==> config.mk <==
export PLATFORM = ihp-sg13g2
export DESIGN_NAME = id_ctrl_pipe
export DESIGN_NICKNAME = d
export VERILOG_FILES = /design/src/rtl/id_ctrl_pipe.sv
export SDC_FILE = /design/constraint.sdc
export NUM_CORES = 1
export LEC_CHECK = 0
export BUFFER_PORTS_ARGS = -buffer_cell sg13g2_buf_2
export CAP_MARGIN = 20
export CORE_MARGIN = 25
export CORE_UTILIZATION = 58
export DETAILED_ROUTE_END_ITERATION = 16
export HOLD_SLACK_MARGIN = 0.08
export PLACE_DENSITY = 0.95
export SLEW_MARGIN = 10
export SYNTH_ARGS = -nofsm -noshare
export SYNTH_HDL_FRONTEND = slang
export SYNTH_SLANG_ARGS = --single-unit
==> constraint.sdc <==
create_clock -name clk -period 2.8 [get_ports clk]
set_clock_uncertainty 0.2 [all_clocks]
set_input_delay 0.14 -clock clk [delete_from_list [all_inputs] [get_ports clk]]
set_output_delay 0.14 -clock clk [all_outputs]
set_load 0.005 [all_outputs]
==> src/rtl/id_ctrl_pipe.sv <==
// id_ctrl_pipe: MIPS-I ID-stage decoder with a registered EX control word,
// load-use and HI/LO interlocks, and a HI/LO busy down-counter.
// Optional feature macro: CTRL_DIV_EN. When it is defined, DIV/DIVU decode to
// alu_op 13 and load DIV_LAT. When it is undefined, DIV/DIVU decode as illegal.
// ctrl_e layout: [14] reg_we, [13:12] reg_dst, [11:8] alu_op, [7] alu_src_imm,
//   [6:5] ext_op, [4] mem_we, [3] mem_to_reg, [2:1] jump, [0] link.
module id_ctrl_pipe #(
   parameter int MUL_LAT = 4,
   parameter int DIV_LAT = 32
) (
   input  logic        clk,
   input  logic        reset,
   input  logic [31:0] instr_d,
   input  logic        valid_d,
   input  logic        flush,
   output logic [14:0] ctrl_e,
   output logic        valid_e,
   output logic        illegal_e,
   output logic        stall_d,
   output logic        hilo_busy
);

   localparam logic [5:0] MUL_LOAD = 6'(MUL_LAT);
   localparam logic [5:0] DIV_LOAD = 6'(DIV_LAT);

   localparam logic [3:0] ALU_NOP = 4'd0, ALU_ADD = 4'd1, ALU_SUB = 4'd2,
                          ALU_AND = 4'd3, ALU_OR = 4'd4, ALU_XOR = 4'd5,
                          ALU_NOR = 4'd6, ALU_SLL = 4'd7, ALU_SRL = 4'd8,
                          ALU_SRA = 4'd9, ALU_SLT = 4'd10, ALU_SLTU = 4'd11,
                          ALU_MUL = 4'd12, ALU_DIV = 4'd13, ALU_HIW = 4'd14,
                          ALU_HIR = 4'd15;

   logic [5:0]  op;
   logic [5:0]  funct;
   logic [4:0]  rs;
   logic [4:0]  rt;
   logic [14:0] dec_ctrl;
   logic        dec_ill;
   logic        reads_rt;
   logic        is_hilo;
   logic        is_mul;
   logic        is_div;
   logic        load_use;
   logic        issue;
   logic [4:0]  ex_rt;
   logic        ex_m2r;
   logic [5:0]  busy_cnt;
   logic        unused_fields;

   assign op    = instr_d[31:26];
   assign rs    = instr_d[25:21];
   assign rt    = instr_d[20:16];
   assign funct = instr_d[5:0];
   // rd, shamt and the immediate are consumed downstream, not by this block
   assign unused_fields = ^instr_d[15:6];

   function automatic logic [14:0] cw(
      input logic       we,
      input logic [1:0] dst,
      input logic [3:0] alu,
      input logic       imm,
      input logic [1:0] ext,
      input logic       mwe,
      input logic       m2r,
      input logic [1:0] jmp,
      input logic       lnk
   );
      return {we, dst, alu, imm, ext, mwe, m2r, jmp, lnk};
   endfunction

   // Instruction decode; anything unlisted is illegal and yields an all-zero word
   always_comb begin
      dec_ctrl = '0;
      dec_ill  = 1'b0;
      reads_rt = 1'b0;
      is_hilo  = 1'b0;
      is_mul   = 1'b0;
      is_div   = 1'b0;
      case (op)
         6'h00: begin
            case (funct)
               6'h00, 6'h04: begin dec_ctrl = cw(1, 2'd1, ALU_SLL, 0, 2'd0, 0, 0, 2'd0, 0); reads_rt = 1'b1; end
               6'h02, 6'h06: begin dec_ctrl = cw(1, 2'd1, ALU_SRL, 0, 2'd0, 0, 0, 2'd0, 0); reads_rt = 1'b1; end
               6'h03, 6'h07: begin dec_ctrl = cw(1, 2'd1, ALU_SRA, 0, 2'd0, 0, 0, 2'd0, 0); reads_rt = 1'b1; end
               6'h08: dec_ctrl = cw(0, 2'd0, ALU_NOP, 0, 2'd0, 0, 0, 2'd3, 0);
               6'h09: dec_ctrl = cw(1, 2'd1, ALU_NOP, 0, 2'd0, 0, 0, 2'd3, 1);
               6'h10, 6'h12: begin dec_ctrl = cw(1, 2'd1, ALU_HIR, 0, 2'd0, 0, 0, 2'd0, 0); is_hilo = 1'b1; end
               6'h11, 6'h13: begin dec_ctrl = cw(0, 2'd0, ALU_HIW, 0, 2'd0, 0, 0, 2'd0, 0); is_hilo = 1'b1; end
               6'h18, 6'h19: begin
                  dec_ctrl = cw(0, 2'd0, ALU_MUL, 0, 2'd0, 0, 0, 2'd0, 0);
                  is_hilo  = 1'b1;
                  is_mul   = 1'b1;
                  reads_rt = 1'b1;
               end
`ifdef CTRL_DIV_EN
               6'h1A, 6'h1B: begin
                  dec_ctrl = cw(0, 2'd0, ALU_DIV, 0, 2'd0, 0, 0, 2'd0, 0);
                  is_hilo  = 1'b1;
                  is_div   = 1'b1;
                  reads_rt = 1'b1;
               end
`else
               6'h1A, 6'h1B: dec_ill = 1'b1;
`endif
               6'h20, 6'h21: begin dec_ctrl = cw(1, 2'd1, ALU_ADD,  0, 2'd0, 0, 0, 2'd0, 0); reads_rt = 1'b1; end
               6'h22, 6'h23: begin dec_ctrl = cw(1, 2'd1, ALU_SUB,  0, 2'd0, 0, 0, 2'd0, 0); reads_rt = 1'b1; end
               6'h24: begin dec_ctrl = cw(1, 2'd1, ALU_AND,  0, 2'd0, 0, 0, 2'd0, 0); reads_rt = 1'b1; end
               6'h25: begin dec_ctrl = cw(1, 2'd1, ALU_OR,   0, 2'd0, 0, 0, 2'd0, 0); reads_rt = 1'b1; end
               6'h26: begin dec_ctrl = cw(1, 2'd1, ALU_XOR,  0, 2'd0, 0, 0, 2'd0, 0); reads_rt = 1'b1; end
               6'h27: begin dec_ctrl = cw(1, 2'd1, ALU_NOR,  0, 2'd0, 0, 0, 2'd0, 0); reads_rt = 1'b1; end
               6'h2A: begin dec_ctrl = cw(1, 2'd1, ALU_SLT,  0, 2'd0, 0, 0, 2'd0, 0); reads_rt = 1'b1; end
               6'h2B: begin dec_ctrl = cw(1, 2'd1, ALU_SLTU, 0, 2'd0, 0, 0, 2'd0, 0); reads_rt = 1'b1; end
               default: dec_ill = 1'b1;
            endcase
         end
         6'h02: dec_ctrl = cw(0, 2'd0, ALU_NOP, 0, 2'd0, 0, 0, 2'd2, 0);
         6'h03: dec_ctrl = cw(1, 2'd2, ALU_NOP, 0, 2'd0, 0, 0, 2'd2, 1);
         6'h04, 6'h05: begin dec_ctrl = cw(0, 2'd0, ALU_SUB, 0, 2'd0, 0, 0, 2'd1, 0); reads_rt = 1'b1; end
         6'h06, 6'h07: dec_ctrl = cw(0, 2'd0, ALU_SUB, 0, 2'd0, 0, 0, 2'd1, 0);
         6'h08, 6'h09: dec_ctrl = cw(1, 2'd0, ALU_ADD,  1, 2'd0, 0, 0, 2'd0, 0);
         6'h0A: dec_ctrl = cw(1, 2'd0, ALU_SLT,  1, 2'd0, 0, 0, 2'd0, 0);
         6'h0B: dec_ctrl = cw(1, 2'd0, ALU_SLTU, 1, 2'd0, 0, 0, 2'd0, 0);
         6'h0C: dec_ctrl = cw(1, 2'd0, ALU_AND,  1, 2'd1, 0, 0, 2'd0, 0);
         6'h0D: dec_ctrl = cw(1, 2'd0, ALU_OR,   1, 2'd1, 0, 0, 2'd0, 0);
         6'h0E: dec_ctrl = cw(1, 2'd0, ALU_XOR,  1, 2'd1, 0, 0, 2'd0, 0);
         6'h0F: dec_ctrl = cw(1, 2'd0, ALU_ADD,  1, 2'd2, 0, 0, 2'd0, 0);
         6'h20, 6'h23, 6'h24: dec_ctrl = cw(1, 2'd0, ALU_ADD, 1, 2'd0, 0, 1, 2'd0, 0);
         6'h28, 6'h2B: begin dec_ctrl = cw(0, 2'd0, ALU_ADD, 1, 2'd0, 1, 0, 2'd0, 0); reads_rt = 1'b1; end
         default: dec_ill = 1'b1;
      endcase
   end

   // Interlocks: load-use against the EX load, HI/LO ops against the busy unit
   always_comb begin
      load_use = ex_m2r && (ex_rt != 5'd0) &&
                 ((ex_rt == rs) || (reads_rt && (ex_rt == rt)));
      stall_d  = valid_d && !flush && (load_use || (is_hilo && hilo_busy));
      issue    = valid_d && !flush && !stall_d;
   end

   // EX control register; stalls, flushes and empty slots become bubbles
   always_ff @(posedge clk) begin
      if (reset || !issue) begin
         ctrl_e    <= '0;
         valid_e   <= 1'b0;
         illegal_e <= 1'b0;
         ex_rt     <= '0;
         ex_m2r    <= 1'b0;
      end else begin
         ctrl_e    <= dec_ctrl;
         valid_e   <= 1'b1;
         illegal_e <= dec_ill;
         ex_rt     <= rt;
         ex_m2r    <= dec_ctrl[3];
      end
   end

   // HI/LO busy down-counter: load on multiply/divide issue, else count to zero
   always_ff @(posedge clk) begin
      if (reset)
         busy_cnt <= '0;
      else if (issue && (is_mul || is_div))
         busy_cnt <= is_div ? DIV_LOAD : MUL_LOAD;
      else if (busy_cnt != 6'd0)
         busy_cnt <= busy_cnt - 6'd1;
   end

   assign hilo_busy = (busy_cnt != 6'd0);

endmodule

Yosys cells after proc, flatten, opt, wreduce, memory -nomap -nowiden
Cells that the tools add are included.
Storage, ports and cells
  register bits: 29
  output and inout bits: 19
  bits of input ports: 36
  word-level logic and storage cells: 102
Cells by class
  reductions and logical operators: 37
  muxes and demuxes: 13
  $add $sub $neg: 1
  equality and inequality tests: 44
Operators with widths (number)
  $pmux W15 S16: 1
  $pmux W15 S13: 1
  $eq A6 B6 Y1 const B: 15
  $eq A6 B4 Y1 const B: 10
  $eq A6 B3 Y1 const B: 7
  $eq A6 B5 Y1 const B: 6
  $eq A6 B2 Y1 const B: 4
  $reduce_or A24 Y1: 1
  $reduce_or A2 Y1: 11
  $reduce_or A19 Y1: 1
  $reduce_or A18 Y1: 1
  $logic_not A6 Y1: 2
  $eq A5 B5 Y1: 2
  $logic_and A1 B1 Y1: 8
  $reduce_or A4 Y1: 2
  $mux W1: 7
  $mux W3: 2
  $reduce_bool A6 Y1: 1
  $reduce_or A6 Y1: 1
  $sub A6 B1 Y6 const B: 1
  $reduce_bool A5 Y1: 1
  $pmux W1 S2: 2
  $logic_not A1 Y1: 3
  $logic_or A1 B1 Y1: 3
  other kinds (2): 2

Longest topological paths before layout
Gate-level depths: netlist of the first run.
  depth in word-level cells: 14
  gate-level depth with buffers: 8
  gate-level depth less buffers: 7

Least setup slack after synthesis of the first run
OpenSTA, ideal clock, no wires.
  path type: reg2reg
  from: register busy_cnt[1]
  to: register ex_rt[0]
  path slack: 1.390 ns
  period minus slack after synthesis: 1.410 ns
  path buffers: 0
  required time: 2.484 ns
  stages on the path, launching flop included: 8
  arrival time: 1.094 ns
  library setup time: 0.116 ns
  path through: dfrbpq_1 > or4_1 > nor3_2 > nor4_2 > or3_1 > a21o_1 > inv_4 > and2_1
Between the ends
  word-level cells in the longest chain between the ends: 8
RTL lines
  start: declaration: line 47  | logic [5:0] busy_cnt;
  start signal: assignment: line 163  | busy_cnt <= is_div ? DIV_LOAD : MUL_LOAD;
  start signal: assignment: line 165  | busy_cnt <= busy_cnt - 6'd1;
  $reduce_bool A6 Y1: line 168  | assign hilo_busy = (busy_cnt != 6'd0);
  $logic_and A1 B1 Y1: line 137  | stall_d = valid_d && !flush && (load_use || (is_hilo && hilo_busy));
  $logic_or A1 B1 Y1: line 137
  $logic_and A1 B1 Y1: line 137
  $logic_not A1 Y1: line 138  | issue = valid_d && !flush && !stall_d;
  $logic_and A1 B1 Y1: line 138
  $logic_not A1 Y1: line 143  | if (reset || !issue) begin
  $logic_or A1 B1 Y1: line 143
  end signal: assignment: line 153  | ex_rt <= rt;
  end: declaration: line 45  | logic [4:0] ex_rt;
Every way passes these cells.
A chain may end at the register's enable or synchronous reset.

Final worst setup path of the first run
  from: input instr_d[27]
  to: register ctrl_e[5]
Between the ends
  word-level cells in the longest chain between the ends: 12
  elaborated cells between the ends (all ways): 38
  classes of those cells: 19 x eq/ne; 3 x mux; 16 x reduce/logical
RTL lines
  start: declaration: line 13  | input logic [31:0] instr_d,
  $eq A6 B6 Y1 or $eq A6 B3 Y1 (tied branches): line 79  | case (op)
  $reduce_or A4 Y1 (no source line)
  $pmux W1 S2: line 79
  $logic_and A1 B1 Y1: line 136  | ((ex_rt == rs) || (reads_rt && (ex_rt == rt)));
  $logic_or A1 B1 Y1: line 136
  $logic_and A1 B1 Y1: line 135  | load_use = ex_m2r && (ex_rt != 5'd0) &&
  $logic_or A1 B1 Y1: line 137
  $logic_and A1 B1 Y1: line 137
  $logic_not A1 Y1: line 138
  $logic_and A1 B1 Y1: line 138
  $logic_not A1 Y1: line 143
  $logic_or A1 B1 Y1: line 143
  end signal: assignment: line 150  | ctrl_e <= dec_ctrl;
  end: declaration: line 16  | output logic [14:0] ctrl_e,
Several ways; a longest one is shown, not always the timed one.

==> flow_metrics.tcl, run 1 <==
set metrics [dict create \
    clock-sinks 28 \
    tightest_slew_ns 0.327 \
    r2r_start "busy_cnt[1]" \
    grt_overflow 0 \
    die_x_um 125 \
    final_common_cell "buf_2" \
    pwr-share-seq 0.645 \
    die-area_um2 15500 \
    fmax_ghz 0.418 \
    metal3_length_um 2940 \
    drive_gt1_frac 0.170 \
    cts_root_buffer "buf_4" \
    layout.nets 355 \
    switching_share 0.213 \
    ys_types 31 \
    num_vias 2005 \
    antenna_left 0 \
    hold_start "busy_cnt[5]" \
    grt.total_usage 0.0713 \
    postCtsHoldBufs 19 \
    htreeDepth 2 \
    post_cts_resized 0 \
    yosys_warnings 1 \
    drtIter0Drc 216 \
    wl_metal4_um 895 \
    r2r-end "ctrl_e[5]" \
    max-slew-margin-rel 0.870 \
    post-cts-setup-buffers 0 \
    combPwrFrac 0.191 \
    tap-cell-count 0 \
    die_y_um 125 \
    drtPass1Iterations 4 \
    wl_per_cell_um 25.4 \
    worstPathMaxFanout 8 \
    coreArea_um2 5310 \
    clkSlewWorstSetupHoldPaths_ns 0.05 \
    clock_latency_ns 0.20 \
    synth.avg_cell_area_um2 14.6 \
    instances_no_fill 317 \
    grt_pass1_wl_um 12500 \
    r2r_slack_ns 0.59 \
    cts_made_buffers 5 \
    placed_cells 293 \
    pin_count 55 \
    outcome "completed" \
    rsz0062_at_grt "false" \
    portBuffers 44 \
    drc_errors 0 \
    fin_tns_setup_ns 0 \
    leakagePower_uw 0.100 \
    vdd_drop_max_mv 2.13 \
    synth.yosys.seq_area_share 0.424 \
    grt_max_degree 9 \
    rows 19 \
    arrival_ns 2.27 \
    initial_utilization 0.609 \
    ys_ff_latch 28 \
    via_per_inst 6.32 \
    timing.final.max_slew_violations 0 \
    cts_buffer_depth 2 \
    drv_fanout 0 \
    min_to "busy_cnt[5]" \
    switching_power_uw 192 \
    synthToLayoutAreaGrowth_pct 29.7 \
    synth_flop_cell "dfrbpq_1" \
    period_minus_slack_ns 2.39 \
    gp_congestion 0.491 \
    wl_metal2_um 4190 \
    finalCritPeriodShare 0.854 \
    min_path_type "reg -> reg" \
    pwr_density_cell_nw_per_um2 214 \
    clkPwrFrac 0.163 \
    syn_area_um2 3240 \
    cts_tree "built" \
    fillers 206 \
    antenna_found_initial 0 \
    drv_cap 0 \
    end_kind "flop" \
    dpl.hpwl_um 5440 \
    setup_violations 0 \
    startpoint_type "input port" \
    n_antenna_cell 0 \
    grt_pass1_vias 1878 \
    p_int_uw 708 \
    cp_data_required_time_ns 2.68 \
    routed_wl_um 8040 \
    final_cell_mix "buf_2 (44), dfrbpq_1 (28), tiehi (28)" \
    worst-r2r-cell-count 8 \
    criticalPathCategory "in -> reg" \
    finalHoldViolCount 0 \
    hold_depth 2 \
    synth_cells 222 \
]
[layer usage]
layer	vias to the layer above	global-route usage	part of all wire
Metal2	897	0.207	0.52
Metal5	-	0	0.0025
Metal1	949	-	-
Metal4	4	0.00326	0.11
Metal3	155	0.0893	0.37
[worst max-delay path: stages]
cell	delay, ns
dlygate4sd3_1	0.36
buf_2	0.12
buf_1	0.13
or2_1	0.18
o21ai_1	0.18
o21ai_1	0.16
nor4_2	0.13
o21ai_1	0.19
buf_1	0.19
nor3_1	0.11
dlygate4sd3_1	0.38
[sequential cells by signal, indices dropped and copies added (netlist names)]
signal     cells
illegal_e      1
busy_cnt       6
ex_rt          5
valid_e        1
ctrl_e        15
[through the flow]
stage                     worst slack, ns  utilization  total power (µW)  hold slack, ns  cell area [µm²]
after floorplan                      1.39            -               685        -0.00415             3430
after CTS                           0.574        0.790               892          0.0830             4190
after global placement               1.10        0.718               727          0.0896             3810
after detailed placement             1.07        0.718               735           0.102             3810
final                               0.410        0.790               900           0.112             4190
after global routing                0.341        0.790               931           0.130             4190
[layout make-up]
cell class | count | area, µm² | share of cell area
inverters | 9 | 54.4 | 0.0130
multi-input cells | 173 | 1700 | 0.406
repair buffers | 74 | 789 | 0.188
flip-flops and latches | 28 | 1370 | 0.327
tie cells | 28 | 203 | 0.0484
clock buffers | 5 | 72.6 | 0.0173
[cell usage after synthesis (all sizes together), types with 2 or more instances]
| cell type | n | area, µm² |
|---|---|---|
| dfrbpq | 28 | 1370 |
| nand2 | 15 | 109 |
| a221oi | 3 | 43.5 |
| and2 | 14 | 127 |
| or3 | 3 | 38.1 |
| inv | 9 | 54.4 |
| mux2 | 2 | 36.3 |
| xor2 | 2 | 29.0 |
| nor4 | 7 | 109 |
| o21ai | 19 | 172 |
| or4 | 2 | 29.0 |
| nor3 | 14 | 134 |
| nor2b | 8 | 72.6 |
| nand2b | 8 | 72.6 |
| or2 | 6 | 54.4 |
| xnor2 | 9 | 131 |
| a22oi | 4 | 43.4 |
| a21o | 4 | 50.8 |
| buf | 11 | 98.0 |
| nand3 | 9 | 81.6 |
| a21oi | 17 | 154 |
| nand3b | 2 | 25.4 |
| nor2 | 23 | 167 |
[power groups by stage]
| stage | logic, µW | clock network, µW | registers (µW) |
|---|---|---|---|
| 2_1_floorplan | 100 | 0 | 584 |
| 6_report | 172 | 147 | 581 |
| 4_1_cts | 164 | 148 | 581 |
| 5_1_grt | 187 | 163 | 581 |
| 3_5_place_dp | 147 | 0 | 588 |
| 3_3_place_gp | 140 | 0 | 586 |
[logic make-up after synthesis]
group,after synthesis,share of synthesized area
muxes,2,0.0112
xor gates and xnor gates,11,0.0494
DFF,28,0.424
other,1,0.00224
and+or+nand+nor,113,0.323
buffers and inverters,20,0.0471
AOI/OAI and AO/OA,47,0.144
[how the worst max path moves through the flow]
stage / start / to / slack, ns / cells past startpoint
after global routing: instr_d[27] / ctrl_e[5] / 0.34 / 11
after CTS: instr_d[27] / ctrl_e[5] / 0.57 / 11
final: instr_d[27] / ctrl_e[5] / 0.41 / 11
after global placement: busy_cnt[1] / ctrl_e[5] / 1.10 / 7
after floorplan: busy_cnt[1] / ex_rt[0] / 1.39 / 7
after detailed placement: busy_cnt[1] / ctrl_e[5] / 1.07 / 7
(Power assumes the default switching activity.)
==> inputs of run 2 (changes only) <==
- ABC_AREA: default -> 1
- CORE_UTILIZATION: 58 -> 57
==> flow_metrics.tcl, run 2 <==
set metrics [dict create \
    setup_ws_ns 0.451 \
    dpl.hpwl_um 5180 \
    period_minus_slack_ns 2.35 \
    outcome "completed" \
    synth.avg_cell_area_um2 14.0 \
    tap-cell-count 0 \
    combPwrFrac 0.234 \
    netlist.area_leader.share 0.448 \
    tightest_slew_ns 0.266 \
    switching_share 0.216 \
    max-slew-margin-rel 0.894 \
    cts_root_buffer "buf_4" \
    ys_types 31 \
    arrival_ns 2.20 \
    clock_latency_ns 0.19 \
    criticalPathCategory "in -> reg" \
    end_kind "flop" \
    holdWs_ns 0.0920 \
    fin_tns_setup_ns 0 \
    r2r_slack_ns 0.94 \
    pwr_density_cell_nw_per_um2 249 \
    die-area_um2 15200 \
    slowest_delay_ns 0.38 \
    switching_power_uw 210 \
    post-cts-setup-buffers 0 \
    path_cells "dlygate4sd3_1 -> buf_2 -> nand3_1 -> dlygate4sd3_1 -> nor2b_2 -> nor2_1 -> nand2_1 -> nand2_1 -> nand2_1 -> nand2_1 -> nand4_1 -> buf_1 -> buf_1 -> nor3_1" \
    final_cell_mix "buf_2 (44), inv_1 (29), nor2_1 (28), dfrbpq_1 (28), tiehi (28)" \
    die_y_um 123 \
    synth_flop_cell "dfrbpq_1" \
    grt_pass1_vias 1613 \
    synthToLayoutAreaGrowth_pct 27.5 \
    htreeDepth 2 \
    timing.final.max_slew_violations 0 \
    drtIter0Drc 147 \
    setup_violations 0 \
    netlist_top_cells_area "dfrbpq_1 (45%), nor2_1 (6.6%), nand2_1 (6.2%)" \
    startpoint_type "input port" \
    critPathMostFrequentCell "nand2_1" \
    p_total_uw 971 \
    synth_cells 218 \
    n_antenna_cell 0 \
    ys_top_cells_by_count "inv_1 (29), dfrbpq_1 (28), nor2_1 (28)" \
    clock-sinks 28 \
    r2r_start "busy_cnt[2]" \
    via_per_inst 5.64 \
    yosysMostFrequentCell "inv_1" \
    synth.yosys.seq_area_share 0.448 \
    vdd_drop_max_mv 1.73 \
    pin_count 55 \
    worstPathMaxFanout 7 \
    drive_gt1_frac 0.225 \
    drv_fanout 0 \
    final_common_cell "buf_2" \
    portBuffers 44 \
    grt.total_usage 0.0605 \
    hold_start "instr_d[26]" \
    num_vias 1733 \
    cts_made_buffers 5 \
    cp_data_required_time_ns 2.65 \
    yosys_warnings 1 \
    routed_wl_um 6770 \
    yosys.area.top_type "dfrbpq_1" \
    fmax_ghz 0.426 \
    ys_ff_latch 28 \
    die_x_um 123 \
    finalCritPeriodShare 0.839 \
    grt_overflow 0 \
    grt_max_degree 9 \
    reg.largest.list "ctrl_e x15, busy_cnt x6, ex_rt x5" \
    min_path_type "in -> reg" \
    crit_buf_inv 5 \
    cts_tree "built" \
    coreArea_um2 4930 \
    crit_start "instr_d[31]" \
    gp_congestion 0.517 \
    clkPwrFrac 0.149 \
    syn_area_um2 3060 \
    place_ws_ns 0.939 \
    crit_slowest_cell "dlygate4sd3_1" \
    clkSlewWorstSetupHoldPaths_ns 0.05 \
    drtPass1Iterations 4 \
    finalHoldViolCount 0 \
    initial_utilization 0.620 \
    grt_pass1_wl_um 10500 \
    leakagePower_uw 0.0891 \
    drv_cap 0 \
    cts_buffer_depth 2 \
    pwr-share-seq 0.617 \
    rsz0062_at_grt "false" \
    layout.nets 345 \
    critical-path-top-delay-family "buffers and inverters" \
    wl_per_cell_um 22.1 \
    p_int_uw 761 \
    drc_errors 0 \
    rows 18 \
    antenna_left 0 \
    largest-register "ctrl_e" \
    largest_reg_flops 15 \
    antenna_found_initial 0 \
]
run 2: power groups by stage:
stage / Sequential [µW] / Combinational [µW] / Clock [µW]
CTS: 599 / 223 / 145
finish: 599 / 227 / 145
floorplan: 605 / 147 / 0
detailed placement: 607 / 198 / 0
global placement: 606 / 189 / 0
global route: 602 / 251 / 161
run 2: what timing repair did:
item                      4_1_cts  5_1_grt
resized for setup               0        0
hold endpoints to repair       18        0
hold buffers                   12        0
run 2: logic make-up (layout without fill, tap and decap cells):
family	after synthesis	after routing	share of synthesized area
compound gates	21	21	0.0705
flops	28	28	0.448
buf+inv	37	99	0.0807
simple gates	123	123	0.360
xor+xnor	8	8	0.0380
other cells	1	28	0.00237
run 2: worst paths after layout:
kind                                    end  depth (start not counted)
worst min register to register  busy_cnt[5]                          2
worst max register to register    ctrl_e[3]                         11
worst max-delay path              ctrl_e[3]                         14
worst min-delay path              ctrl_e[6]                          5
run 2: per-layer routing:
metal | wire, µm | share of wire | track usage | vias up
Metal5 | 0 | 0 | 0 | -
Metal4 | 379 | 0.056 | 0 | 0
Metal3 | 2670 | 0.39 | 0.0810 | 72
Metal2 | 3720 | 0.55 | 0.172 | 777
Metal1 | - | - | - | 884
run 2: through the flow:
| stage | area (µm²) | utilization | std cells |
|---|---|---|---|
| after floorplan | 3260 | - | 245 |
| after global placement | 3630 | 0.736 | 290 |
| after detailed placement | 3630 | 0.736 | 290 |
| after CTS | 3900 | 0.791 | 307 |
| after global routing | 3900 | 0.791 | 307 |
| final | 3900 | 0.791 | 307 |
run 2: layout make-up:
class	count	area [µm²]
clock buffers	5	72.6
fillers	209	1030
inverters	33	187
multi-input cells	152	1430
flip-flops and latches	28	1370
tie cells	28	203
repair buffers	61	631
run 2: tightest hold or removal path: stages:
cell and delay, ns:
buf_2 0.07, nand2_1 0.09, nor2_1 0.06, inv_1 0.05
nor3_1 0.04
==> inputs of run 3 (changes only) <==
- CORE_UTILIZATION: 57 -> 48
- PLACE_DENSITY: 0.95 -> 0.88
- clock period: 2.8 -> 2.1 ns (I/O delays scaled with it)
==> flow_metrics.tcl, run 3 (synthesized netlist as in run 2, its figures left out) <==
set metrics [dict create \
    clkSlewWorstSetupHoldPaths_ns 0.04 \
    holdWs_ns 0.0892 \
    rows 20 \
    die_x_um 130 \
    clock_latency_ns 0.20 \
    fin_tns_setup_ns 0 \
    largest-register "ctrl_e" \
    drtIter0Drc 73 \
    cts_root_buffer "buf_4" \
    drtPass1Iterations 4 \
    worstPathMaxFanout 8 \
    die_y_um 130 \
    outcome "completed" \
    num_vias 1615 \
    drv_fanout 0 \
    pwr_density_cell_nw_per_um2 321 \
    routed_wl_um 6160 \
    criticalPathCategory "in -> reg" \
    place_ws_ns 0.327 \
    initial_utilization 0.511 \
    min_path_type "in -> reg" \
    gp_congestion 0.537 \
    setup_ws_ns 0.109 \
    hold_depth 5 \
    coreArea_um2 5990 \
    startpoint_type "input port" \
    timing.final.max_slew_violations 0 \
    vdd_drop_max_mv 2.16 \
    die-area_um2 16900 \
    largest_reg_flops 15 \
    antenna_found_initial 0 \
    drv_cap 0 \
    final_cell_mix "buf_2 (45), inv_1 (29), nor2_1 (28), dfrbpq_1 (28), tiehi (28)" \
    finalCritPeriodShare 0.948 \
    drive_gt1_frac 0.225 \
    rsz0062_at_grt "true" \
    synthToLayoutAreaGrowth_pct 31.4 \
    htreeDepth 2 \
    drc_errors 0 \
    cts_buffer_depth 2 \
    grt.total_usage 0.0504 \
    wl_per_cell_um 19.5 \
    period_minus_slack_ns 1.99 \
    cts_made_buffers 5 \
    max-slew-margin-rel 0.922 \
    leakagePower_uw 0.141 \
    grt_pass1_wl_um 9780 \
    tightest_slew_ns 0.197 \
    grt_overflow 0 \
    reg.largest.list "ctrl_e x15, busy_cnt x6, ex_rt x5" \
    end_kind "flop" \
    layout.nets 353 \
    final_common_cell "buf_2" \
    grt_pass1_vias 1615 \
    dpl.hpwl_um 4810 \
    portBuffers 44 \
    arrival_ns 1.87 \
    antenna_left 0 \
    worst-r2r-cell-count 10 \
    cp_data_required_time_ns 1.98 \
    via_per_inst 5.13 \
    finalHoldViolCount 0 \
    cts_tree "built" \
    grt_max_degree 9 \
    tap-cell-count 0 \
    fmax_ghz 0.502 \
    n_antenna_cell 0 \
    setup_violations 0 \
    pin_count 55 \
    clock-sinks 28 \
]
-- run 3: cell types whose count changed in the layout (fill, tap and decap cells not counted) --
cell,previous run,this run
dlygate4sd3_1,12,18
buf_4,5,6
buf_2,44,45
-- run 3: power breakdown --
group	switching (µW)	internal (µW)
logic	150	150
clock network	104	88.0
registers	17.5	783
-- run 3: routing by layer --
metal,track usage,wire (µm),vias up
Metal1,-,-,894
Metal2,0.129,3300,699
Metal3,0.0785,2720,22
Metal4,0,139,0
Metal5,0,0,-
-- run 3: layout make-up --
| cell class | count | area [µm²] |
|---|---|---|
| Fill cell | 327 | 1970 |
| Multi-Input combinational cell | 152 | 1430 |
| Sequential cell | 28 | 1370 |
| Timing Repair Buffer | 69 | 753 |
| Tie cell | 28 | 203 |
| Inverter | 33 | 187 |
| Clock buffer | 5 | 72.6 |
-- run 3: final timing paths --
path | start | slack, ns | end
worst max-delay path | instr_d[27] | 0.11 | illegal_e
worst min-delay path | instr_d[30] | 0.09 | ctrl_e[1]
worst max register to register | busy_cnt[2] | 0.38 | busy_cnt[2]
worst min register to register | busy_cnt[5] | 0.10 | busy_cnt[5]
-- run 3: through the flow --
stage,utilization,power (µW),std cells,instance area (µm²)
floorplan,-,1000,245,3260
global placement,0.606,1060,290,3630
detailed placement,0.606,1070,290,3630
CTS,0.668,1300,313,4000
global route,0.672,1350,315,4020
finish,0.672,1290,315,4020
-- run 3: worst max-delay path: stages --
cell and delay, ns:
dlygate4sd3_1 0.34, buf_2 0.09, inv_2 0.06, nand2_2 0.06, nand2_1 0.06, nand3_1 0.06
nor2b_2 0.04, dlygate4sd3_1 0.39, inv_1 0.05, nand4_1 0.17, nor4_2 0.16, buf_2 0.17
nor2_1 0.05, nor2_1 0.06
-- run 3: repair_timing --
item | CTS | global route
endpoints found under the hold margin | 25 | 0
endpoints found under the setup margin | 0 | 19
setup buffers | 0 | 2
hold buffers | 18 | 0
gates resized for setup | 0 | 1
